## config.mk

```make
export PLATFORM = asap7
export DESIGN_NAME = button_event_gen_flat
export DESIGN_NICKNAME = d
export VERILOG_FILES = /design/src/rtl/button_event_gen_if.sv /design/src/rtl/button_event_gen.sv /design/src/flat_wrapper.sv
export SDC_FILE = /design/constraint.sdc
export NUM_CORES = 1
export LEC_CHECK = 0
export CELL_PAD_IN_SITES_DETAIL_PLACEMENT = 0
export CELL_PAD_IN_SITES_GLOBAL_PLACEMENT = 2
export CORE_ASPECT_RATIO = 1.25
export CORE_MARGIN = 1
export CORE_UTILIZATION = 45
export CORNER = TC
export DETAILED_ROUTE_END_ITERATION = 12
export DONT_BUFFER_PORTS = 1
export GPL_TIMING_DRIVEN = 0
export PLACE_DENSITY = 0.87
export SYNTH_ARGS = -nofsm -noshare
export SYNTH_HDL_FRONTEND = slang
export SYNTH_SLANG_ARGS = --single-unit
```

## constraint.sdc

```tcl
# times in ps, capacitances in fF
create_clock -name clk -period 470 [get_ports clk]
set_clock_uncertainty 5 [all_clocks]
set_input_delay 23.5 -clock clk [delete_from_list [all_inputs] [get_ports clk]]
set_output_delay 23.5 -clock clk [all_outputs]
set_load 0.5 [all_outputs]
```

## src/rtl/button_event_gen_if.sv

```systemverilog
// Button-event pulse bundle from the debounce/classify front end to the mode FSM.
// All pulses are one cycle wide and mutually exclusive.
interface button_event_gen_if;
  logic inc_short;
  logic inc_long;
  logic set;
  logic sw;
  logic event_pending;

  modport master (output inc_short, inc_long, set, sw, event_pending);
  modport slave  (input  inc_short, inc_long, set, sw, event_pending);
endinterface

```

## src/rtl/button_event_gen.sv

```systemverilog
// Synchronises and debounces INC/SET/SW, classifies INC short/long presses and
// serialises the resulting events into one-hot single-cycle pulses.
module button_event_gen #(
  parameter int unsigned DEBOUNCE_CYCLES = 16,
  parameter int unsigned LONG_CYCLES     = 64,
  parameter int unsigned CNT_W           = 16
) (
  input  logic               clk,
  input  logic               rst_n,
  input  logic               btn_inc,
  input  logic               btn_set,
  input  logic               btn_sw,
  button_event_gen_if.master evt
);

  localparam int NB      = 3;
  localparam int IDX_INC = 0;
  localparam int IDX_SET = 1;
  localparam int IDX_SW  = 2;

  localparam logic [CNT_W-1:0] DB_LAST   = CNT_W'(DEBOUNCE_CYCLES - 1);
  localparam logic [CNT_W-1:0] HOLD_LAST = CNT_W'(LONG_CYCLES - 1);
  localparam logic [CNT_W-1:0] HOLD_LIM  = CNT_W'(LONG_CYCLES);
  localparam logic [CNT_W-1:0] CNT_MAX   = '1;

  // Pending vector bit order doubles as priority: set > sw > inc_long > inc_short.
  localparam int P_SHORT = 0;
  localparam int P_LONG  = 1;
  localparam int P_SW    = 2;
  localparam int P_SET   = 3;

  logic [NB-1:0] raw, s1, s2, stable, flip_c;

  assign raw = {btn_sw, btn_set, btn_inc};

  // Two-flop synchronisers
  always_ff @(posedge clk or negedge rst_n) begin
    if (!rst_n) begin
      s1 <= '0;
      s2 <= '0;
    end else begin
      s1 <= raw;
      s2 <= s1;
    end
  end

  genvar g;
  for (g = 0; g < NB; g++) begin : g_db
    logic             stable_q;
    logic [CNT_W-1:0] cnt_q;

    assign stable[g] = stable_q;
    assign flip_c[g] = (s2[g] != stable_q) && (cnt_q == DB_LAST);

    // Stable level flips after DEBOUNCE_CYCLES consecutive differing samples
    always_ff @(posedge clk or negedge rst_n) begin
      if (!rst_n) begin
        stable_q <= 1'b0;
        cnt_q    <= '0;
      end else if (s2[g] == stable_q) begin
        cnt_q <= '0;
      end else if (flip_c[g]) begin
        stable_q <= s2[g];
        cnt_q    <= '0;
      end else if (cnt_q != CNT_MAX) begin
        cnt_q <= cnt_q + CNT_W'(1);
      end
    end
  end

  logic inc_rise_c, inc_fall_c, set_rise_c, sw_rise_c;

  assign inc_rise_c = flip_c[IDX_INC] &  s2[IDX_INC];
  assign inc_fall_c = flip_c[IDX_INC] & ~s2[IDX_INC];
  assign set_rise_c = flip_c[IDX_SET] &  s2[IDX_SET];
  assign sw_rise_c  = flip_c[IDX_SW]  &  s2[IDX_SW];

  typedef enum logic [1:0] {
    INC_IDLE = 2'd0,
    INC_HOLD = 2'd1,
    INC_LONG = 2'd2
  } inc_state_e;

  inc_state_e       state_q, state_d;
  logic [CNT_W-1:0] hold_q, hold_d;
  logic             ev_short_c, ev_long_c;

  always_ff @(posedge clk or negedge rst_n) begin
    if (!rst_n) begin
      state_q <= INC_IDLE;
      hold_q  <= '0;
    end else begin
      state_q <= state_d;
      hold_q  <= hold_d;
    end
  end

  // INC press classifier: a release wins over reaching the long threshold
  always_comb begin
    state_d    = state_q;
    hold_d     = hold_q;
    ev_short_c = 1'b0;
    ev_long_c  = 1'b0;
    case (state_q)
      INC_IDLE: begin
        if (inc_rise_c) begin
          state_d = INC_HOLD;
          hold_d  = '0;
        end
      end
      INC_HOLD: begin
        if (inc_fall_c) begin
          ev_short_c = (hold_q < HOLD_LIM);
          state_d    = INC_IDLE;
        end else if (hold_q == HOLD_LAST) begin
          ev_long_c = 1'b1;
          state_d   = INC_LONG;
        end else if (hold_q != CNT_MAX) begin
          hold_d = hold_q + CNT_W'(1);
        end
      end
      INC_LONG: begin
        if (inc_fall_c) state_d = INC_IDLE;
      end
      default: state_d = INC_IDLE;
    endcase
  end

  logic [3:0] pend_q, new_c, grant_c, left_c, out_q;
  logic       pending_q;

  assign new_c = {set_rise_c, sw_rise_c, ev_long_c, ev_short_c};

  always_comb begin
    grant_c = '0;
    if      (pend_q[P_SET])   grant_c[P_SET]   = 1'b1;
    else if (pend_q[P_SW])    grant_c[P_SW]    = 1'b1;
    else if (pend_q[P_LONG])  grant_c[P_LONG]  = 1'b1;
    else if (pend_q[P_SHORT]) grant_c[P_SHORT] = 1'b1;
    left_c = pend_q & ~grant_c;
  end

  // Issue one queued event per cycle; a repeat of a queued type merges
  always_ff @(posedge clk or negedge rst_n) begin
    if (!rst_n) begin
      pend_q    <= '0;
      out_q     <= '0;
      pending_q <= 1'b0;
    end else begin
      pend_q    <= left_c | new_c;
      out_q     <= grant_c;
      pending_q <= |left_c;
    end
  end

  assign evt.inc_short     = out_q[P_SHORT];
  assign evt.inc_long      = out_q[P_LONG];
  assign evt.set           = out_q[P_SET];
  assign evt.sw            = out_q[P_SW];
  assign evt.event_pending = pending_q;

endmodule
```

## src/flat_wrapper.sv

```systemverilog
// flat-port wrapper written by rule: the top's interface ports become plain ports
module button_event_gen_flat 
#(
  parameter int unsigned DEBOUNCE_CYCLES = 16,
  parameter int unsigned LONG_CYCLES     = 64,
  parameter int unsigned CNT_W           = 16
)
  (clk, rst_n, btn_inc, btn_set, btn_sw, evt_inc_short, evt_inc_long, evt_set, evt_sw, evt_event_pending);
  button_event_gen_if evt_i ();
  input  logic clk;
  input  logic rst_n;
  input  logic btn_inc;
  input  logic btn_set;
  input  logic btn_sw;
  output wire logic [$bits(evt_i.inc_short)-1:0] evt_inc_short;
  output wire logic [$bits(evt_i.inc_long)-1:0] evt_inc_long;
  output wire logic [$bits(evt_i.set)-1:0] evt_set;
  output wire logic [$bits(evt_i.sw)-1:0] evt_sw;
  output wire logic [$bits(evt_i.event_pending)-1:0] evt_event_pending;
  assign evt_inc_short = evt_i.inc_short;
  assign evt_inc_long = evt_i.inc_long;
  assign evt_set = evt_i.set;
  assign evt_sw = evt_i.sw;
  assign evt_event_pending = evt_i.event_pending;
  button_event_gen #(.DEBOUNCE_CYCLES(DEBOUNCE_CYCLES), .LONG_CYCLES(LONG_CYCLES), .CNT_W(CNT_W)) u_core (.clk(clk), .rst_n(rst_n), .btn_inc(btn_inc), .btn_set(btn_set), .btn_sw(btn_sw), .evt(evt_i));
endmodule
```

==> out/metrics.yaml, run 1 <==
worst_setup_path:
  path_cells: "OR4x1 -> OR4x2 -> OR4x1 -> NOR2x2 -> BUFx6f -> AO21x1 -> AND2x4"
  critPathMostFrequentCell: "OR4x1"
  critical_path_class: "register to register"
  r2r_cells: 7
  cp_slowest_cell: "DFFASRHQNx1"
  end_kind: "register"
  slowest_delay_ps: 78
  worstPathMaxFanout: 10
  critPathLaunchType: "register"
  cp.arrival_ps: 414
  cp_data_required_time_ps: 515
synthesis:
  async_flop_share: 1.00
  ys_warn_count: 1
  synth-main-ff-cell: "DFFASRHQNx1"
  synth_cell_types: 38
  syn_avg_cell_area_um2: 0.157
  seq_area_frac_synth: 0.503
  ys_seq_elements: 84
  netlist_area_um2: 63.4
  syn_inst: 404
layout:
  post-route-util: 0.533
  diodes: 0
  fin_area_um2: 73.2
  drive_gt1_frac: 0.240
  nets: 520
  stdcell_count: 616
  area_growth_pct: 15.5
power:
  p_sw_frac: 0.306
  seqPwrFrac: 0.433
  p_comb_frac: 0.073
  ir_drop_mv: 1.57
  cell_internal_pwr_mw: 0.201
  p_sw_mw: 0.0887
  pwr-share-clk: 0.495
  p_leak_nw: 52.4
  powerDensity_mw_per_mm2: 3970
cts:
  cts_setup_buffers: 0
  clkTransAtPathRegs_ps: 24
  cts_buffers: 9
  cts_htree_levels: 3
  clock-sinks: 84
  worstSkewPairLatency_ps: 64
  cts_tree: "done"
  cts.path.max_buffers: 2
  cts-root-buf: "BUFx4"
die:
  io_pins: 10
  die_y_um: 15.3
  die_area_um2: 193
  die_x_um: 12.6
  fp-row-count: 48
  start_util: 0.462
  core-area_um2: 137
drt:
  drtPass1Iterations: 4
  num_vias: 4208
  first_iter_violations: 101
  routed_wl_um: 1060
  ant_nets: 0
  viasPerCell: 6.83
  drcViolationCount: 0
  routedWlPerCell_um: 1.72
place:
  dp_cells: 583
  dpl-instance-area_um2: 69.8
  place_hpwl_um: 708
  portBuffers: 0
  place_congestion: 0.528
sta:
  drv_slew: 0
  relSlewSlack: 0.292
  worstMarginPinSlew_ps: 226
  fin_crit_sh: 0.785
  rsz0062_at_grt: "no"
  timing_hold_violations_final: 0
  fin_setup_tns_ps: 0
  min_period_ps: 369
  setup_violations: 0
  clock.fmax_mhz: 2710
min_path:
  hp-class: "input port to register"
  min_path_cells: 4
flow_run:
  maxCapViolCount: 0
global_route:
  first_global_vias: 3882
  track_usage: 0.0695
  grt_max_degree: 85
  grt_remaining_overflow: 0
  grt_pass1_wl_um: 1800
run_status:
  status: "complete, no violations"
==> sequential cells by signal, indices dropped and copies added (netlist names) <==
name / cells
u_core.hold_q: 16
u_core.out_q: 4
u_core.s2: 3
u_core.g_db.stable_q: 3
u_core.state_q: 2
u_core.pend_q: 4
u_core.s1: 3
u_core.evt.event_pending: 1
u_core.g_db.cnt_q: 48
==> cells by family (layout without fill, tap and decap cells) <==
| kind of cell | after synthesis | in the layout | synth area share |
|---|---|---|---|
| compound gates | 104 | 104 | 0.180 |
| other cells | 1 | 84 | 0.000690 |
| flops | 84 | 84 | 0.503 |
| simple gates | 154 | 154 | 0.234 |
| fa+ha+maj | 1 | 1 | 0.00207 |
| buf+inv | 43 | 76 | 0.0375 |
| xor+xnor | 17 | 17 | 0.0433 |
==> critical path, delay by kind of cell, from the launching register on <==
kind / cells / cell delay (ps)
flip-flops: 1 / 78
AND/OR/NAND/NOR: 5 / 220
AO/OA/AOI/OAI: 1 / 19
buffers and inverters: 1 / 29
==> metal layers <==
metal | part of all wire | up-vias | GRT usage | wire length [um]
M4 | 0.047 | 17 | 0.0141 | 50
M3 | 0.53 | 141 | 0.148 | 559
M5 | 0.015 | 0 | 0.0189 | 16
M7 | 0 | - | 0 | 0
M2 | 0.41 | 2473 | 0.158 | 434
M6 | 0 | 0 | 0 | 0
M1 | - | 1577 | - | -
==> cell usage after synthesis (2+ instances only) <==
library cell / number / area (um2)
AND2x2: 15 / 1.31
AND3x1: 15 / 1.31
AND3x2: 2 / 0.204
AND4x1: 9 / 0.919
AND5x1: 5 / 0.583
AO21x1: 28 / 2.45
AO32x1: 2 / 0.233
AOI211x1: 4 / 0.700
AOI21x1: 9 / 1.05
BUFx2: 8 / 0.583
BUFx3: 2 / 0.175
DFFASRHQNx1: 84 / 31.8
INVx1: 31 / 1.36
NAND2x1: 17 / 1.49
NOR2x1: 13 / 1.14
NOR3x1: 6 / 0.962
OA211x2: 13 / 1.52
OA21x2: 12 / 1.22
OAI21x1: 33 / 3.85
OR2x2: 15 / 1.31
OR3x1: 28 / 2.45
OR4x1: 20 / 2.04
OR5x1: 4 / 0.467
XNOR2x2: 3 / 0.481
XOR2x2: 13 / 2.08
==> final timing paths <==
path	from	endpoint	slack, ps
min reg2reg	u_core.s1[1]	u_core.s2[1]	39
min	btn_inc	u_core.s1[0]	4
max reg2reg	u_core.g_db[0].cnt_q[0]	u_core.g_db[0].cnt_q[10]	101
min in group asynchronous	rst_n	u_core.g_db[2].cnt_q[12]	6
max	u_core.g_db[0].cnt_q[0]	u_core.g_db[0].cnt_q[10]	101
max in group asynchronous	rst_n	u_core.g_db[1].cnt_q[13]	374
==> what timing repair did <==
action	4_1_cts	5_1_grt
hold buffers	15	2
endpoints found under the hold margin	87	3
endpoints found under the setup margin	0	0
==> stage by stage <==
stage,setup slack [ps],power (mW),hold slack (ps)
floorplan,126,0.142,-2.66
global placement,107,0.143,-0.886
detailed placement,105,0.144,-1.07
CTS,101,0.293,1.03
global route,91.3,0.301,0.213
finish,101,0.290,4.02
==> layout make-up <==
| class | count | area (um2) |
|---|---|---|
| fillers | 758 | 64.0 |
| flip-flops and latches | 84 | 31.8 |
| multi-input cells | 276 | 29.1 |
| tie cells | 84 | 3.67 |
| well taps | 96 | 2.80 |
| clock buffers | 14 | 1.78 |
| repair buffers | 17 | 1.44 |
| inverters | 31 | 1.36 |
| plain buffers | 12 | 1.02 |
| clock inverters | 2 | 0.146 |
==> power groups by stage <==
| stage | Clock (mW) | Combinational [mW] | Sequential [mW] |
|---|---|---|---|
| 6_report | 0.144 | 0.0210 | 0.126 |
| 4_1_cts | 0.147 | 0.0207 | 0.125 |
| 3_5_place_dp | 0 | 0.0140 | 0.130 |
| 3_3_place_gp | 0 | 0.0140 | 0.129 |
| 2_1_floorplan | 0 | 0.0130 | 0.129 |
| 5_1_grt | 0.153 | 0.0226 | 0.126 |
==> layout by cell type (no fill, tap or decap), drive strengths merged, types with 2 or more instances in the layout <==
cell,netlist,layout
AO21,29,29
AND4,10,10
AO32,2,2
OR2,15,15
OA21,12,12
OR4,21,21
XOR2,13,13
NOR3,6,6
NAND2,17,17
DFFASRHQN,84,84
OA211,13,13
OR3,29,29
BUF,12,43
TIEHI,1,84
NOR2,14,14
OR5,4,4
AOI21,9,9
INV,31,33
AOI211,4,4
XNOR2,4,4
AND5,5,5
AND3,17,17
OAI21,33,33
AND2,16,16
No activity file was read; power rests on OpenSTA's default activity.
==> run 2, diff against run 1 <==
--- a/config.mk
+++ b/config.mk
@@ -9,12 +9,12 @@
 export CELL_PAD_IN_SITES_GLOBAL_PLACEMENT = 2
 export CORE_ASPECT_RATIO = 1.25
 export CORE_MARGIN = 1
-export CORE_UTILIZATION = 45
+export CORE_UTILIZATION = 41
 export CORNER = TC
 export DETAILED_ROUTE_END_ITERATION = 12
 export DONT_BUFFER_PORTS = 1
 export GPL_TIMING_DRIVEN = 0
-export PLACE_DENSITY = 0.87
+export PLACE_DENSITY = 0.84
 export SYNTH_ARGS = -nofsm -noshare
 export SYNTH_HDL_FRONTEND = slang
 export SYNTH_SLANG_ARGS = --single-unit
==> constraint.sdc (replaced) <==
# times in ps, capacitances in fF
create_clock -name clk -period 300 [get_ports clk]
set_clock_uncertainty 5 [all_clocks]
set_input_delay 15 -clock clk [delete_from_list [all_inputs] [get_ports clk]]
set_output_delay 15 -clock clk [all_outputs]
set_load 0.5 [all_outputs]
==> run 2 against run 1 <==
  * Hold slack lost 15 ps
  * Critical endpoint unchanged
  * The flow now finishes with violations (negative hold slack, negative setup slack)
  * Via count grew 8.6%
  * Clock-buffer cell count shrank 2
  * Die area grew 8.3%
==> out/metrics.yaml, run 2 (same netlist as run 1, synthesis figures left out) <==
worst_setup_path:
  end_kind: "register"
  r2r_cells: 7
  worstPathMaxFanout: 6
  cp.arrival_ps: 366
  critical_path_class: "register to register"
  path_cells: "OR4x1 -> OR4x2 -> OR4x1 -> NOR2x2 -> BUFx6f -> AO21x1 -> AND2x4"
  cp_data_required_time_ps: 343
  slowest_delay_ps: 64
  critPathMostFrequentCell: "OR4x1"
  cp_slowest_cell: "DFFASRHQNx1"
  critPathLaunchType: "register"
layout:
  final_cell_mix: "DFFASRHQNx1 (84), TIEHIx1 (84), BUFx3 (78)"
  nets: 607
  drive_gt1_frac: 0.361
  top_regs: "u_core.g_db.cnt_q: 48 flops, u_core.hold_q: 16 flops"
  fin_area_um2: 82.0
  multi_input_area_um2: 29.7
  final-seq-area_um2: 31.8
  largest_reg_flops: 48
  fillCellCount: 856
  diodes: 0
  area_growth_pct: 29.5
  regMostFlops: "u_core.g_db.cnt_q"
global_route:
  grt_pass1_wl_um: 2010
  grt_remaining_overflow: 0
  track_usage: 0.0727
  first_global_vias: 4348
  grt_max_degree: 85
cts:
  cts-root-buf: "BUFx4"
  cts_buffers: 9
  worstSkewPairLatency_ps: 66
  cts.path.max_buffers: 2
  cts_htree_levels: 3
  cts_tree: "done"
  clock-sinks: 84
  clkTransAtPathRegs_ps: 27
die:
  io_pins: 10
  start_util: 0.416
  die_x_um: 13.1
  fp-row-count: 51
  die_y_um: 15.9
  die_area_um2: 209
  core-area_um2: 152
run_status:
  status: "finished with violations"
  violations: "negative hold slack, negative setup slack"
drt:
  drcViolationCount: 0
  viasPerCell: 6.46
  drtPass1Iterations: 3
  num_vias: 4571
  routedWlPerCell_um: 1.68
  routed_wl_um: 1190
  ant_nets: 0
  first_iter_violations: 144
min_path:
  hp-class: "input port to async pin"
power:
  ir_drop_mv: 2.66
  p_leak_nw: 71.7
  powerDensity_mw_per_mm2: 5450
  finalPower_mw: 0.447
place:
  post-place-ws_ps: -61.6
  place_congestion: 0.495
  dpl-instance-area_um2: 70.3
  place_hpwl_um: 716
  portBuffers: 0
sta:
  drv_slew: 0
  clock.fmax_mhz: 3090
  fin_crit_sh: 1.08
  worstMarginPinSlew_ps: 245
  relSlewSlack: 0.236
  min_period_ps: 323
  setup_slack_ps: -23.3
  setup_violations: 48
  timing_hold_violations_final: 4
  rsz0062_at_grt: "yes"
  whs_ps: -10.6
flow_run:
  maxCapViolCount: 0
[run 2: final timing paths]
| check | end | from | slack [ps] |
|---|---|---|---|
| max | u_core.g_db[0].cnt_q[10] | u_core.g_db[0].cnt_q[1] | -23 |
| min | u_core.hold_q[5] | rst_n | -11 |
| max in group asynchronous | u_core.g_db[1].cnt_q[11] | rst_n | 212 |
| min reg2reg | u_core.s2[2] | u_core.s1[2] | 42 |
| max reg2reg | u_core.g_db[0].cnt_q[10] | u_core.g_db[0].cnt_q[1] | -23 |
| min in group clk | u_core.s1[0] | btn_inc | 10 |
[run 2: final cells by class]
class	instances	share of cell area
Sequential cell	84	0.388
Multi-Input combinational cell	276	0.362
Timing Repair Buffer	105	0.117
Tie cell	84	0.0448
Tap cell	102	0.0363
Clock buffer	12	0.0180
Inverter	31	0.0165
Buffer	11	0.0144
Clock inverter	3	0.00284
[run 2: what timing repair did]
| action | CTS | global route |
|---|---|---|
| hold buffers | 19 | 0 |
| endpoints found under the hold margin | 87 | 0 |
| gates cloned | 3 | 0 |
| pin swaps | 42 | 32 |
| endpoints found under the setup margin | 64 | 62 |
| setup buffers | 60 | 24 |
[run 2: per-stage QoR]
stage	setup TNS (ps)	util	cells
after floorplan	-982	-	487
after global placement	-2091	0.461	589
after detailed placement	-2170	0.461	589
after CTS	-626	0.525	686
after global routing	-899	0.538	708
final	-550	0.538	708
[run 2: worst max-delay path, delay by kind of cell, from the launching register on]
kind | cells | cell delay [ps]
simple gates | 5 | 195
compound gates | 1 | 18
flops | 1 | 64
buf+inv | 1 | 24
[run 2: power breakdown]
group          switching, mW  internal [mW]  leakage (nW)  total [mW]
registers            0.00254          0.192          12.2       0.194
logic                 0.0263         0.0174          57.5      0.0438
clock network          0.114         0.0944          2.11       0.209
[run 2: per-layer routing]
layer | wire (um) | track usage | vias to the layer above
M1 | - | - | 1749
M2 | 446 | 0.158 | 2630
M3 | 655 | 0.156 | 173
M4 | 62 | 0.0148 | 19
M5 | 25 | 0.0257 | 0
M6 | 0 | 0 | 0
M7 | 0 | 0 | -
==> run 3, diff against run 2 <==
--- a/config.mk
+++ b/config.mk
@@ -15,6 +15,7 @@
 export DONT_BUFFER_PORTS = 1
 export GPL_TIMING_DRIVEN = 0
 export PLACE_DENSITY = 0.84
+export SKIP_LAST_GASP = 1
 export SYNTH_ARGS = -nofsm -noshare
 export SYNTH_HDL_FRONTEND = slang
 export SYNTH_SLANG_ARGS = --single-unit
==> run 3 against run 2 <==
  * Sequential power about the same
  * Flip-flop and latch count stayed put
  * The run still ends with negative hold slack, negative setup slack unresolved
  * Sequential share of layout area stayed put
  * Critical path type unchanged
  * Hold slack worse by 0.33 ps
  * Fmax is 0.23% lower
  * Clock power barely moved
  * Non-clock buffer count unchanged
  * Cell area stayed put
  * Global-route usage barely moved
==> out/metrics.yaml, run 3 (same netlist as run 1, synthesis figures left out) <==
worst_setup_path:
  cp_data_required_time_ps: 343
  cp.arrival_ps: 367
  end_kind: "register"
  critical_path_class: "register to register"
  worstPathMaxFanout: 6
  critPathLaunchType: "register"
  r2r_cells: 7
layout:
  nets: 607
  top_regs: "u_core.g_db.cnt_q: 48 flops, u_core.hold_q: 16 flops"
  largest_reg_flops: 48
  diodes: 0
  area_growth_pct: 29.5
  regMostFlops: "u_core.g_db.cnt_q"
  final_cell_mix: "DFFASRHQNx1 (84), TIEHIx1 (84), BUFx3 (78)"
  drive_gt1_frac: 0.361
place:
  portBuffers: 0
  post-place-ws_ps: -61.6
  place_hpwl_um: 716
  place_congestion: 0.495
cts:
  worstSkewPairLatency_ps: 66
  cts_tree: "done"
  clkTransAtPathRegs_ps: 27
  cts-root-buf: "BUFx4"
  cts.path.max_buffers: 2
  cts_htree_levels: 3
  cts_buffers: 9
  clock-sinks: 84
drt:
  viasPerCell: 6.41
  drtPass1Iterations: 4
  routedWlPerCell_um: 1.68
  first_iter_violations: 117
  num_vias: 4536
  drcViolationCount: 0
  routed_wl_um: 1190
  ant_nets: 0
die:
  core-area_um2: 152
  die_area_um2: 209
  start_util: 0.416
  fp-row-count: 51
  io_pins: 10
  die_y_um: 15.9
  die_x_um: 13.1
power:
  ir_drop_mv: 2.66
  p_sw_mw: 0.143
  powerDensity_mw_per_mm2: 5440
  p_comb_frac: 0.098
  seqPwrFrac: 0.436
  p_leak_nw: 71.7
  pwr-share-clk: 0.467
  p_sw_frac: 0.320
  cell_internal_pwr_mw: 0.304
sta:
  fin_crit_sh: 1.08
  timing_hold_violations_final: 4
  setup_violations: 49
  whs_ps: -11.0
  relSlewSlack: 0.0412
  fin_setup_tns_ps: -546
  min_period_ps: 324
  worstMarginPinSlew_ps: 307
  rsz0062_at_grt: "yes"
  drv_slew: 0
  setup_slack_ps: -24.0
  clock.fmax_mhz: 3090
min_path:
  hp-class: "input port to async pin"
global_route:
  grt_pass1_wl_um: 2010
  first_global_vias: 4353
  grt_max_degree: 85
  track_usage: 0.0727
  grt_remaining_overflow: 0
run_status:
  violations: "negative hold slack, negative setup slack"
  status: "finished with violations"
flow_run:
  maxCapViolCount: 0
[run 3: cell counts in the layout (fill, tap and decap cells not counted)]
Identical to the previous run, type by type.
[run 3: worst max-delay path, cell delays in order (launching register included)]
cell	delay [ps]
DFFASRHQNx1	64
OR4x1	53
OR4x2	54
OR4x1	45
NOR2x2	24
BUFx6f	24
AO21x1	18
AND2x4	19
[run 3: through the flow]
| step | std cells | cell area (um2) | utilization | total power, mW |
|---|---|---|---|---|
| 6_report | 708 | 82.0 | 0.538 | 0.446 |
| 4_1_cts | 686 | 80.0 | 0.525 | 0.447 |
| 3_5_place_dp | 589 | 70.3 | 0.461 | 0.225 |
| 5_1_grt | 708 | 82.0 | 0.538 | 0.465 |
| 3_3_place_gp | 589 | 70.3 | 0.461 | 0.225 |
| 2_1_floorplan | 487 | 67.3 | - | 0.223 |
[run 3: final cells by class]
class	instances	area, um2
fillers	856	70.4
well taps	102	2.97
tie cells	84	3.67
flip-flops and latches	84	31.8
inverters	31	1.36
multi-input cells	276	29.7
plain buffers	11	1.18
clock buffers	12	1.47
repair buffers	105	9.61
clock inverters	3	0.233
[run 3: power by group through the flow]
stage | registers [mW] | clock network [mW] | logic [mW]
after detailed placement | 0.203 | 0 | 0.0220
after global placement | 0.203 | 0 | 0.0218
final | 0.194 | 0.208 | 0.0437
after global routing | 0.194 | 0.224 | 0.0467
after floorplan | 0.202 | 0 | 0.0204
after CTS | 0.195 | 0.214 | 0.0391
[run 3: what timing repair did]
action / CTS / global route
hold buffers: 19 / 0
hold endpoints to repair: 87 / 0
setup buffers: 60 / 24
cloned: 3 / 0
setup endpoints to repair: 64 / 62
pin swaps: 41 / 30
[run 3: metal layers]
| metal | GRT usage | wire length [um] | up-vias | share of wire |
|---|---|---|---|---|
| M3 | 0.156 | 657 | 151 | 0.55 |
| M4 | 0.0148 | 53 | 19 | 0.045 |
| M2 | 0.157 | 450 | 2617 | 0.38 |
| M7 | 0 | 0 | - | 0 |
| M1 | - | - | 1749 | - |
| M6 | 0 | 0 | 0 | 0 |
| M5 | 0.0257 | 25 | 0 | 0.021 |
[run 3: path summary, 6_finish.rpt]
path,from,to,slack (ps)
max in group asynchronous,rst_n,u_core.g_db[1].cnt_q[4],194
worst min register to register,u_core.s1[2],u_core.s2[2],42
worst max register to register,u_core.g_db[0].cnt_q[1],u_core.g_db[0].cnt_q[10],-24
worst min-delay path,rst_n,u_core.hold_q[5],-11
worst max-delay path,u_core.g_db[0].cnt_q[1],u_core.g_db[0].cnt_q[10],-24
min in group clk,btn_inc,u_core.s1[0],9
